--- src/rtl/viterbi_pkg.sv ---
// Constants shared by the convolutional encoder and the Viterbi decoder:
// code geometry, default generator polynomials and encoder FSM encoding.
package viterbi_pkg;

    localparam int K        = 9;
    localparam int WD_CODE  = 2;
    localparam int SR_W     = K - 1;
    localparam int TAIL_LEN = K - 1;

    localparam logic [K-1:0] G0_DEFAULT = 9'o561;
    localparam logic [K-1:0] G1_DEFAULT = 9'o753;

    typedef enum logic [1:0] {
        ST_IDLE = 2'd0,
        ST_DATA = 2'd1,
        ST_TAIL = 2'd2
    } enc_state_e;

endpackage

--- src/rtl/conv_symbol.sv ---
// Combinational rate-1/2 symbol generator: one input bit plus the K-1 bit
// history yields {c1, c0}. Also used by the decoder's branch-metric unit.
module conv_symbol #(
    parameter int K = 9
) (
    input  logic         x_i,
    input  logic [K-2:0] sr_i,
    input  logic [K-1:0] g0_i,
    input  logic [K-1:0] g1_i,
    output logic [1:0]   sym_o
);

    logic [K-1:0] win;

    // Newest bit sits at the window MSB, oldest history bit at the LSB.
    always_comb begin
        win      = '0;
        win[K-1] = x_i;
        for (int i = 0; i < K-1; i++) begin
            win[K-2-i] = sr_i[i];
        end
    end

    assign sym_o = {^(win & g1_i), ^(win & g0_i)};

endmodule

--- src/rtl/conv_frame_encoder.sv ---
// Framed K=9 rate-1/2 convolutional encoder with valid/ready on both sides;
// every frame is closed with K-1 zero tail symbols so the trellis ends in state 0.
module conv_frame_encoder #(
    parameter int            K     = viterbi_pkg::K,
    parameter logic [K-1:0]  G0    = viterbi_pkg::G0_DEFAULT,
    parameter logic [K-1:0]  G1    = viterbi_pkg::G1_DEFAULT,
    parameter int            CNT_W = 16
) (
    input  logic                             CLOCK,
    input  logic                             Reset,
    input  logic                             in_valid,
    output logic                             in_ready,
    input  logic                             in_bit,
    input  logic                             in_last,
    output logic                             out_valid,
    input  logic                             out_ready,
    output logic [viterbi_pkg::WD_CODE-1:0]  Code,
    output logic                             out_last,
    output logic [CNT_W-1:0]                 frame_cnt
);

    import viterbi_pkg::*;

    localparam int              TC_W      = $clog2(K);
    localparam logic [TC_W-1:0] TAIL_INIT = TC_W'(K - 1);

    enc_state_e          state_q, state_d;
    logic [K-2:0]        sr_q, sr_d;
    logic [TC_W-1:0]     tail_cnt_q, tail_cnt_d;
    logic                out_valid_q, out_valid_d;
    logic [WD_CODE-1:0]  code_q, code_d;
    logic                out_last_q, out_last_d;
    logic [CNT_W-1:0]    frame_cnt_q, frame_cnt_d;

    logic                slot_free;
    logic                accept;
    logic                tail_emit;
    logic                sym_x;
    logic [WD_CODE-1:0]  sym;

    assign slot_free = !out_valid_q || out_ready;
    assign in_ready  = Reset && (state_q != ST_TAIL) && slot_free;
    assign accept    = in_valid && in_ready;
    assign tail_emit = (state_q == ST_TAIL) && slot_free;
    // Tail symbols shift in zeros; data symbols shift in the accepted bit.
    assign sym_x     = accept && in_bit;

    conv_symbol #(
        .K (K)
    ) u_sym (
        .x_i   (sym_x),
        .sr_i  (sr_q),
        .g0_i  (G0),
        .g1_i  (G1),
        .sym_o (sym)
    );

    always_comb begin
        state_d     = state_q;
        sr_d        = sr_q;
        tail_cnt_d  = tail_cnt_q;
        out_valid_d = out_valid_q;
        code_d      = code_q;
        out_last_d  = out_last_q;
        frame_cnt_d = frame_cnt_q;

        if (out_valid_q && out_ready) begin
            out_valid_d = 1'b0;
            out_last_d  = 1'b0;
        end

        if (accept) begin
            out_valid_d = 1'b1;
            code_d      = sym;
            out_last_d  = 1'b0;
            sr_d        = {sr_q[K-3:0], sym_x};
            if (in_last) begin
                state_d    = ST_TAIL;
                tail_cnt_d = TAIL_INIT;
            end else begin
                state_d    = ST_DATA;
            end
        end else if (tail_emit) begin
            out_valid_d = 1'b1;
            code_d      = sym;
            sr_d        = {sr_q[K-3:0], 1'b0};
            tail_cnt_d  = tail_cnt_q - TC_W'(1);
            out_last_d  = (tail_cnt_q == TC_W'(1));
            if (tail_cnt_q == TC_W'(1)) begin
                state_d     = ST_IDLE;
                frame_cnt_d = frame_cnt_q + CNT_W'(1);
            end
        end
    end

    // Reset discards any partial frame outright; no tail is flushed.
    always_ff @(posedge CLOCK) begin
        if (!Reset) begin
            state_q     <= ST_IDLE;
            sr_q        <= '0;
            tail_cnt_q  <= '0;
            out_valid_q <= 1'b0;
            code_q      <= '0;
            out_last_q  <= 1'b0;
            frame_cnt_q <= '0;
        end else begin
            state_q     <= state_d;
            sr_q        <= sr_d;
            tail_cnt_q  <= tail_cnt_d;
            out_valid_q <= out_valid_d;
            code_q      <= code_d;
            out_last_q  <= out_last_d;
            frame_cnt_q <= frame_cnt_d;
        end
    end

    assign out_valid = out_valid_q;
    assign Code      = code_q;
    assign out_last  = out_last_q;
    assign frame_cnt = frame_cnt_q;

    a_last_has_valid : assert property (@(posedge CLOCK) disable iff (!Reset)
        out_last_q |-> out_valid_q);
    a_tail_blocks_input : assert property (@(posedge CLOCK) disable iff (!Reset)
        (state_q == ST_TAIL) |-> !in_ready);

endmodule

--- config.mk ---
export PLATFORM = ihp-sg13g2
export DESIGN_NAME = conv_frame_encoder
export DESIGN_NICKNAME = d
export VERILOG_FILES = /design/src/rtl/viterbi_pkg.sv /design/src/rtl/conv_symbol.sv /design/src/rtl/conv_frame_encoder.sv
export SDC_FILE = /design/constraint.sdc
export NUM_CORES = 1
export LEC_CHECK = 0
export ABC_AREA = 1
export BUFFER_PORTS_ARGS = -buffer_cell sg13g2_buf_2
export CORE_MARGIN = 20
export CORE_UTILIZATION = 52
export CTS_CLUSTER_DIAMETER = 150
export DETAILED_ROUTE_END_ITERATION = 10
export PLACE_DENSITY = 0.77
export REMOVE_ABC_BUFFERS = 1
export SLEW_MARGIN = 20
export SYNTH_ARGS = -nofsm -noshare
export SYNTH_HDL_FRONTEND = slang
export SYNTH_SLANG_ARGS = --single-unit
--- constraint.sdc ---
create_clock -name CLOCK -period 2.81 [get_ports CLOCK]
set_input_delay 0.1405 -clock CLOCK [delete_from_list [all_inputs] [get_ports CLOCK]]
set_output_delay 0.1405 -clock CLOCK [all_outputs]
set_load 0.03 [all_outputs]
==> impl_metrics.csv, run 1 <==
group,metric,value,unit
clock_tree,cts_buffers,9,
logic_synthesis,synth-xor-area-share,0.0499,
logic_synthesis,synth_seq_cells,34,
floorplan,ios,27,
grt,grt_overflow,0,
placed_design,portBuffers,26,
clock_tree,cts_root_buffer,"buf_4",
pwr,total_power,1.00,mW
finish,regArea,1670,sq um
clock_tree,cts_tree,"built",
sta,whs,0.128,ns
critical_path,critPathMaxFanout,5,
sta,hold_viol,0,
placed_design,hpwl,3.49,mm
hold_path,whs_endpoint,"Code[0]$_SDFFE_PN0P_",
clock_tree,ctsHoldBuffers,0,
logic_synthesis,synth_compound_area_frac,0.0917,
finish,multiInputGateArea,1050,sq um
critical_path,ff2ff_setup_slack,1.23,ns
floorplan,dieArea,13200,sq um
sta,tightest_slew,0.187,ns
drt,route.metal3.wl,1.89,mm
critical_path,ff2ff_path_depth,11,
floorplan,fp.coreArea,5340,sq um
hold_path,whs_path_depth,3,
finish,post-route-util,0.665,
placed_design,dpl.cell_count,241,
logic_synthesis,synth_comb_area_leader,"simple AND/OR/NAND/NOR gates",
placed_design,place_congestion,0.456,
drt,ant_nets,0,
grt,grt_max_degree,9,
logic_synthesis,yosysUniqueCellTypes,22,
grt,antenna_found_initial,0,
logic_synthesis,synth.area.mux_share,0,
finish,final_cell_mix,"dfrbpq_1 (34), tiehi (34), inv_1 (34)",
grt,track_usage,0.0519,
critical_path,cp.arrival,1.68,ns
pwr,ir_worst_vdd,1.74,mV
logic_synthesis,seq_area_frac_synth,0.573,
floorplan,die_h,115,microns
pwr,leakagePower,126,nW
sta,drv_fanout,0,
clock_tree,cts_sinks,34,
drt,wl_per_cell,17.2,microns
sta,slew_headroom,0.925,
placed_design,place_ws,1.24,ns
sta,rsz0062_at_grt,"false",
logic_synthesis,syn_inst,181,
floorplan,rows,19,
grt,busiest_layer,"Metal2",
sta,period_share,0.563,
drt,metal4WireLength,27,microns
floorplan,start_util,0.544,
finish,fin_nets,258,
drt,drt-pass1-iter-count,4,
logic_synthesis,syn_avg_cell_area,16.1,sq um
grt,grt_use_metal4,0,
floorplan,nWellTaps,0,
floorplan,die_w,115,microns
grt,grt_pass1_wl,7.26,mm
drt,vias_per_cell,4.91,
critical_path,r2r-start,"state_q[1]$_SDFFE_PN0P_",
run,cap_violations,0,
grt,grt_pass1_vias,1265,
placed_design,dpl_cell_area,3390,sq um
critical_path,startpoint,"state_q[1]$_SDFFE_PN0P_",
clock_tree,cts_setup_buffers,0,
grt,grtUsagemetal2,0.135,
clock_tree,clockBufferDepth,2,
drt,drc,0,
clock_tree,clkTransAtPathRegs,0.04,ns
clock_tree,clock_latency,0.22,ns
hold_path,worstHoldPathType,"input pin to flip-flop",
sta,fin_tns_setup,0,ns
finish,finalNonFillerCells,256,
finish,drive_above_1_share,0.176,
sta,fmax,0.632,GHz
sta,period_needed,1.58,ns
sta,finalMaxSlewViolations,0,
status,outcome,"finished, final reports clean",
drt,drt-total-wl,4.41,mm
finish,diodes,0,
critical_path,cp.required,2.91,ns
finish,final_cell_area,3550,sq um
critical_path,endpoint_kind,"flip-flop",
drt,drt_iter0_drc,51,
clock_tree,cts_resized,0,
finish,fillers,277,
grt,grt_use_metal3,0.0792,
drt,wl_metal2,2.49,mm
sta,setup_ws,1.23,ns
hold_path,min_from,"Reset",
pwr,powerDensity,283,nW/um^2
critical_path,reg2reg_to,"frame_cnt[15]$_SDFFE_PN0P_",
finish,synthToLayoutAreaGrowth,22.2,%
logic_synthesis,ys_warn_count,1,
critical_path,path_class,"flip-flop to flip-flop",
logic_synthesis,synth_simple_gate_area_share,0.218,
sta,fin_skew,0.00481,ns
sta,setup_viol,0,
clock_tree,htreeDepth,3,
logic_synthesis,syn-cell-area,2910,sq um
critical_path,cp-start-kind,"flip-flop",
drt,vias,1257,
==> logic make-up after synthesis <==
kind of cell    after synthesis
simple gates                 74
compound gates               29
xor+xnor                     10
other cells                   1
flops                        34
buf+inv                      33
==> flip-flops by register name, indices dropped and copies added, names as in the netlist <==
register,flops
out_valid,1
Code,2
sr_q,8
out_last,1
tail_cnt_q,4
frame_cnt,16
state_q,2
==> layout make-up <==
class / count / area share
Clock buffer: 9 / 0.0368
Timing Repair Buffer: 31 / 0.0766
Sequential cell: 34 / 0.469
Tie cell: 34 / 0.0694
Clock inverter: 6 / 0.00919
Multi-Input combinational cell: 113 / 0.295
Inverter: 29 / 0.0449
==> critical path, cell delays in order, from the launching register on <==
cell	delay, ns
dfrbpq_1	0.19
inv_2	0.03
nor2_2	0.06
nand2_2	0.09
nor2_2	0.11
nand4_1	0.19
nor3_2	0.16
nand4_1	0.20
nor3_2	0.19
nand2_2	0.09
nand2b_2	0.04
nor2b_1	0.10
==> power breakdown <==
part	internal (mW)	switching, mW	total, mW
clock network	0.124	0.116	0.240
registers	0.681	0.00911	0.690
logic	0.0295	0.0447	0.0743
total	0.834	0.170	1.00
==> metal layers <==
metal / share of wire / vias to the layer above
Metal5: 0 / -
Metal4: 0.0061 / 0
Metal3: 0.43 / 8
Metal2: 0.57 / 532
Metal1: - / 717
==> worst max-delay path by stage <==
stage                     slack, ns                    endpoint  depth (start not counted)
after global placement         1.24  tail_cnt_q[3]$_SDFFE_PN0P_                         11
after floorplan                1.16  tail_cnt_q[3]$_SDFFE_PN0P_                         10
after detailed placement       1.24  tail_cnt_q[3]$_SDFFE_PN0P_                         11
final                          1.23  frame_cnt[15]$_SDFFE_PN0P_                         11
after global routing           1.05  frame_cnt[15]$_SDFFE_PN0P_                         11
after CTS                      1.24  frame_cnt[15]$_SDFFE_PN0P_                         11
==> Yosys cell counts (all sizes together) <==
library cell | n | area, sq um
dfrbpq | 34 | 1670
nor3 | 19 | 187
tiehi | 1 | 7.26
nand4 | 2 | 21.8
nand2 | 19 | 149
xnor2 | 9 | 131
nand2b | 2 | 23.6
nand3 | 3 | 27.2
nor2b | 2 | 18.1
a21o | 1 | 12.7
o21ai | 9 | 81.6
nor2 | 26 | 200
a21oi | 19 | 172
xor2 | 1 | 14.5
inv | 29 | 160
and2 | 1 | 9.07
buf | 4 | 29.0
Note: power is estimated with default switching activity, not from simulation.
==> inputs of run 2 (changes only) <==
- ABC_AREA: 1 -> 0
- CORE_UTILIZATION: 52 -> 51
- PLACE_DENSITY: 0.77 -> 0.78
- clock period: 2.81 -> 1.4 ns (I/O delays scaled with it)
==> run 2 against run 1 <==
Register-to-register slack worse by 1.1 ns; largest power group unchanged; clock-buffer cell count stayed put; wire length up 12%; clock power rose by 99%; global-route usage decreased by 0.054 points; synthesized area grew 10%; via count is 6.2% higher; non-clock buffer count is 8 higher; die area up 8.2%; combinational power grew 36%; sequential share of layout area decreased by 3.6 points; fmax rose by 29%.
==> impl_metrics.csv, run 2 <==
group,metric,value,unit
finish,synthToLayoutAreaGrowth,19.8,%
floorplan,die_h,119,microns
grt,grt_pass1_vias,1364,
pwr,leakagePower,145,nW
finish,final_cell_area,3850,sq um
grt,track_usage,0.0513,
floorplan,ios,27,
drt,drt-total-wl,4.95,mm
drt,drt-pass1-iter-count,4,
clock_tree,clockBufferDepth,2,
critical_path,cp_slowest_cell,"nand4_1",
sta,slew_headroom,0.873,
sta,drv_fanout,0,
grt,grt_overflow,0,
drt,ant_nets,0,
sta,fmax,0.815,GHz
finish,post-route-util,0.643,
sta,tightest_slew,0.319,ns
floorplan,nWellTaps,0,
sta,period_needed,1.23,ns
logic_synthesis,ys_warn_count,1,
hold_path,worstHoldPathType,"input pin to flip-flop",
placed_design,dpl_cell_area,3690,sq um
sta,setup_viol,0,
floorplan,die_w,119,microns
clock_tree,ctsHoldBuffers,0,
pwr,total_power,1.92,mW
finish,fin_nets,265,
placed_design,hpwl,3.89,mm
finish,diodes,0,
status,outcome,"finished, final reports clean",
sta,fin_tns_setup,0,ns
clock_tree,clkTransAtPathRegs,0.04,ns
placed_design,portBuffers,26,
clock_tree,cts_root_buffer,"buf_4",
clock_tree,cts_buffers,9,
logic_synthesis,yosysTopAreaCell,"dfrbpq_1",
drt,wl_per_cell,18.8,microns
logic_synthesis,yosysUniqueCellTypes,28,
critical_path,path_cells,"and3_1 -> nand4_1 -> nor3_1 -> xnor2_1 -> nor2_1",
logic_synthesis,seq_area_frac_synth,0.518,
critical_path,path_class,"flip-flop to flip-flop",
logic_synthesis,synthTopCellsByArea,"dfrbpq_1 (52%), xnor2_1 (8.6%), nand2_1 (5.2%)",
clock_tree,cts_setup_buffers,0,
drt,vias_per_cell,5.08,
logic_synthesis,synth_seq_cells,34,
floorplan,start_util,0.537,
drt,vias,1335,
clock_tree,cts_resized,0,
sta,fin_skew,0.00317,ns
drt,drt_iter0_drc,78,
clock_tree,htreeDepth,3,
critical_path,cpPeakStageDelay,0.31,ns
clock_tree,cts_sinks,34,
logic_synthesis,syn-cell-area,3210,sq um
critical_path,endpoint_kind,"flip-flop",
sta,period_share,0.877,
clock_tree,clock_latency,0.22,ns
finish,final_cell_mix,"dfrbpq_1 (34), tiehi (34), buf_2 (26)",
logic_synthesis,synth_flop_cell,"dfrbpq_1",
clock_tree,cts_tree,"built",
finish,drive_above_1_share,0.171,
grt,antenna_found_initial,0,
finish,largest_reg_flops,16,
pwr,powerDensity,500,nW/um^2
pwr,ir_worst_vdd,3.18,mV
critical_path,critPathMaxFanout,5,
sta,finalMaxSlewViolations,0,
floorplan,fp.coreArea,5990,sq um
floorplan,rows,20,
critical_path,cp.arrival,1.33,ns
run,cap_violations,0,
placed_design,place_congestion,0.503,
sta,rsz0062_at_grt,"false",
drt,drc,0,
grt,grt_max_degree,9,
grt,grt_pass1_wl,8.06,mm
logic_synthesis,synth.most_common_cell,"dfrbpq_1",
critical_path,cp.required,1.50,ns
logic_synthesis,syn_inst,184,
floorplan,dieArea,14300,sq um
logic_synthesis,synth_top_area_frac,0.518,
logic_synthesis,syn_avg_cell_area,17.5,sq um
critical_path,cp-start-kind,"flip-flop",
sta,hold_viol,0,
logic_synthesis,synthTopCellsByCount,"dfrbpq_1 (34), nand2_1 (23), nor2_1 (21)",
[run 2: changes by cell type after synthesis, moves of 3 or more]
cell     previous run  this run
o21ai_1             9         6
xnor2_1             9        19
xor2_1              1         4
nand2_1            16        23
nor3_1             17        10
nor2_2              3         0
nor4_2              0         7
nand4_1             2         6
inv_1              28         8
a21oi_1            19        15
nand2_2             3         0
[run 2: stage by stage]
step	setup slack, ns	instances	hold WS, ns
floorplan	0.0159	209	0.155
global placement	0.225	248	0.280
finish	0.172	263	0.0552
CTS	0.143	263	0.0521
detailed placement	0.156	248	0.284
global route	0.0328	263	0.0513
[run 2: final cells by class]
type	count	area, sq um
clock buffers	9	131
clock inverters	6	32.7
fillers	326	2140
inverters	8	43.5
multi-input cells	133	1400
flip-flops and latches	34	1670
tie cells	34	247
repair buffers	39	330
[run 2: worst max-delay path, delay by kind of cell (launching register included)]
family	cells	cell delay (ns)
xor gates and xnor gates	1	0.14
DFF	1	0.23
and+or+nand+nor	4	0.74
[run 2: path summary, 6_finish.rpt]
path | cells past startpoint | end | start | slack [ns]
worst max-delay path | 5 | frame_cnt[10]$_SDFFE_PN0P_ | frame_cnt[2]$_SDFFE_PN0P_ | 0.17
worst min-delay path | 3 | tail_cnt_q[3]$_SDFFE_PN0P_ | in_last | 0.06
worst max register to register | 5 | frame_cnt[10]$_SDFFE_PN0P_ | frame_cnt[2]$_SDFFE_PN0P_ | 0.17
worst min register to register | 2 | sr_q[6]$_SDFFE_PN0P_ | sr_q[5]$_SDFFE_PN0P_ | 0.29
[run 2: power breakdown]
group          internal [mW]  switching, mW  total [mW]
clock                  0.248          0.230       0.478
combinational         0.0358         0.0656       0.101
sequential              1.33        0.00918        1.34
total                   1.62          0.305        1.92
[run 2: routing by layer]
| layer | routed length, microns | GRT usage |
|---|---|---|
| Metal2 | 2720 | 0.132 |
| Metal3 | 2200 | 0.0800 |
| Metal4 | 27 | 0 |
| Metal5 | 0 | 0 |
[run 2: kinds of logic after synthesis]
group | count (synthesis) | share of synthesized area
AND/OR/NAND/NOR | 86 | 0.259
flip-flops | 34 | 0.518
AO/OA/AOI/OAI | 23 | 0.0672
XOR/XNOR | 23 | 0.104
buffers and inverters | 16 | 0.0440
multiplexers | 1 | 0.00565
other | 1 | 0.00226
==> inputs of run 3 (changes only) <==
- CORE_UTILIZATION: 51 -> 52
- SYNTH_HIERARCHICAL: unset -> 1
==> run 3 against run 2 <==
Sequential power about the same; design area grew 18%; sequential share of layout area decreased by 6.6 points; clock-buffer cell count unchanged; fmax decreased by 3.4%; wire length is 25% higher; worst hold slack worse by 0.015 ns; total power rose by 2.4%; largest power group unchanged; flip-flop and latch count did not move; clock power rose by 2%; via count is 21% higher; critical path type unchanged.
==> impl_metrics.csv, run 3 <==
group,metric,value,unit
finish,final_cell_area,4550,sq um
critical_path,cp.arrival,1.36,ns
critical_path,cp-start-kind,"flip-flop",
grt,grt_overflow,0,
sta,finalMaxSlewViolations,0,
floorplan,fp.coreArea,6630,sq um
critical_path,endpoint_kind,"flip-flop",
drt,vias_per_cell,4.91,
finish,fin_nets,331,
clock_tree,clockBufferDepth,2,
finish,drive_above_1_share,0.191,
critical_path,path_class,"flip-flop to flip-flop",
finish,final_cell_mix,"tiehi (46), dfrbpq_1 (33), nand2_1 (27), buf_2 (27), nor2_1 (23)",
logic_synthesis,yosysTopAreaCell,"dfrbpq_1",
placed_design,dpl.cell_count,312,
drt,vias,1615,
sta,period_share,0.908,
critical_path,critPathMaxFanout,4,
floorplan,die_h,124,microns
drt,ant_nets,0,
clock_tree,ctsHoldBuffers,0,
sta,hold_viol,0,
pwr,total_power,1.97,mW
sta,fin_tns_setup,0,ns
clock_tree,clock_latency,0.22,ns
drt,drt_iter0_drc,60,
pwr,ir_worst_vdd,3.76,mV
grt,grt_max_degree,9,
clock_tree,cts_sinks,34,
floorplan,ios,27,
drt,drt-total-wl,6.16,mm
floorplan,dieArea,15400,sq um
sta,drv_fanout,0,
sta,setup_viol,0,
grt,grt_pass1_wl,9.98,mm
drt,drc,0,
grt,track_usage,0.0564,
logic_synthesis,ys_warn_count,4,
placed_design,place_congestion,0.503,
sta,rsz0062_at_grt,"false",
logic_synthesis,seq_area_frac_synth,0.453,
logic_synthesis,synthTopCellsByArea,"dfrbpq_1 (45%), mux2_1 (6.4%), xnor2_1 (6.3%)",
logic_synthesis,synth_flop_cell,"dfrbpq_1",
sta,fmax,0.787,GHz
logic_synthesis,syn_avg_cell_area,16.1,sq um
floorplan,rows,21,
placed_design,portBuffers,26,
grt,grt_pass1_vias,1689,
drt,wl_per_cell,18.7,microns
sta,period_needed,1.27,ns
logic_synthesis,synth_top_area_frac,0.453,
run,cap_violations,0,
clock_tree,clkTransAtPathRegs,0.04,ns
logic_synthesis,synthTopCellsByCount,"dfrbpq_1 (34), nand2_1 (28), nor2_1 (23)",
finish,synthToLayoutAreaGrowth,23.5,%
finish,largest_reg_flops,16,
finish,diodes,0,
finish,mostFrequentLayoutCell,"tiehi",
floorplan,nWellTaps,0,
floorplan,die_w,124,microns
finish,finalNonFillerCells,329,
clock_tree,htreeDepth,3,
placed_design,dpl_cell_area,4350,sq um
status,outcome,"finished, final reports clean",
logic_synthesis,yosysUniqueCellTypes,28,
logic_synthesis,syn-cell-area,3680,sq um
grt,antenna_found_initial,0,
pwr,leakagePower,145,nW
logic_synthesis,syn_inst,228,
placed_design,hpwl,4.83,mm
sta,fin_skew,0.00468,ns
critical_path,cp.required,1.49,ns
clock_tree,cts_root_buffer,"buf_4",
drt,drt-pass1-iter-count,4,
sta,tightest_slew,0.240,ns
pwr,powerDensity,433,nW/um^2
logic_synthesis,synth_seq_cells,34,
hold_path,worstHoldPathType,"input pin to flip-flop",
clock_tree,cts_buffers,9,
logic_synthesis,synth.most_common_cell,"dfrbpq_1",
finish,post-route-util,0.686,
sta,slew_headroom,0.904,
floorplan,start_util,0.555,
clock_tree,cts_tree,"built",
## run 3: cell types whose count changed in the layout (fill, tap and decap cells not counted), sizes merged, moves of 3 or more
cell / change
and2: +13
tielo: +6
nand2b: +12
tiehi: +12
a21oi: +3
xnor2: -3
buf: +7
mux2: +12
nand2: +15
## run 3: path summary, 6_finish.rpt
check | from | end | slack, ns | cells past startpoint
worst max register to register | out_valid$_SDFFE_PN0P_ | Code[1]$_SDFFE_PN0P_ | 0.13 | 11
worst max-delay path | out_valid$_SDFFE_PN0P_ | Code[1]$_SDFFE_PN0P_ | 0.13 | 11
worst min register to register | Code[0]$_SDFFE_PN0P_ | Code[0]$_SDFFE_PN0P_ | 0.31 | 2
worst min-delay path | in_bit | sr_q[0]$_SDFFE_PN0P_ | 0.04 | 3
## run 3: cell type report
cell class                      instances  area [sq um]
Inverter                                8          45.4
Fill cell                             351          2080
Timing Repair Buffer                   46           406
Tie cell                               52           377
Sequential cell                        34          1670
Clock buffer                            9           131
Multi-Input combinational cell        174          1890
Clock inverter                          6          32.7
## run 3: worst max-delay path: stages (launching register included)
cell and delay, ns:
dfrbpq_2 0.20, nor2b_1 0.09, nor3_2 0.13, nand2_2 0.08, inv_2 0.05, nand2_2 0.05
xnor2_1 0.10, xnor2_1 0.09, xnor2_1 0.11, xnor2_1 0.11, nand2_1 0.06, a21oi_1 0.07
## run 3: power by group
part | total, mW | internal (mW) | switching, mW
sequential | 1.35 | 1.34 | 0.0101
clock | 0.486 | 0.248 | 0.238
combinational | 0.134 | 0.0515 | 0.0827
## run 3: what timing repair did
action	CTS	global route
setup buffers	0	2
endpoints found under the setup margin	0	3
resized for setup	0	4
## run 3: layer usage
layer | track usage | wire length (microns) | vias to the layer above
Metal1 | - | - | 930
Metal2 | 0.158 | 3800 | 665
Metal3 | 0.0777 | 2310 | 20
Metal4 | 0 | 57 | 0
Metal5 | 0 | 0 | -
## run 3: metrics by stage
step | hold slack (ns) | worst slack [ns]
finish | 0.0398 | 0.129
global route | 0.0261 | 0.0287
CTS | 0.0453 | 0.0229
detailed placement | 0.278 | 0.0378
global placement | 0.273 | 0.142
floorplan | 0.170 | -0.262
## run 3: cell families after synthesis
| family | Yosys count | synth area share |
|---|---|---|
| and+or+nand+nor | 120 | 0.315 |
| DFF | 34 | 0.453 |
| AOI/OAI and AO/OA | 22 | 0.0557 |
| xor gates and xnor gates | 19 | 0.0750 |
| buffers and inverters | 18 | 0.0340 |
| muxes | 13 | 0.0641 |
| other | 2 | 0.00394 |
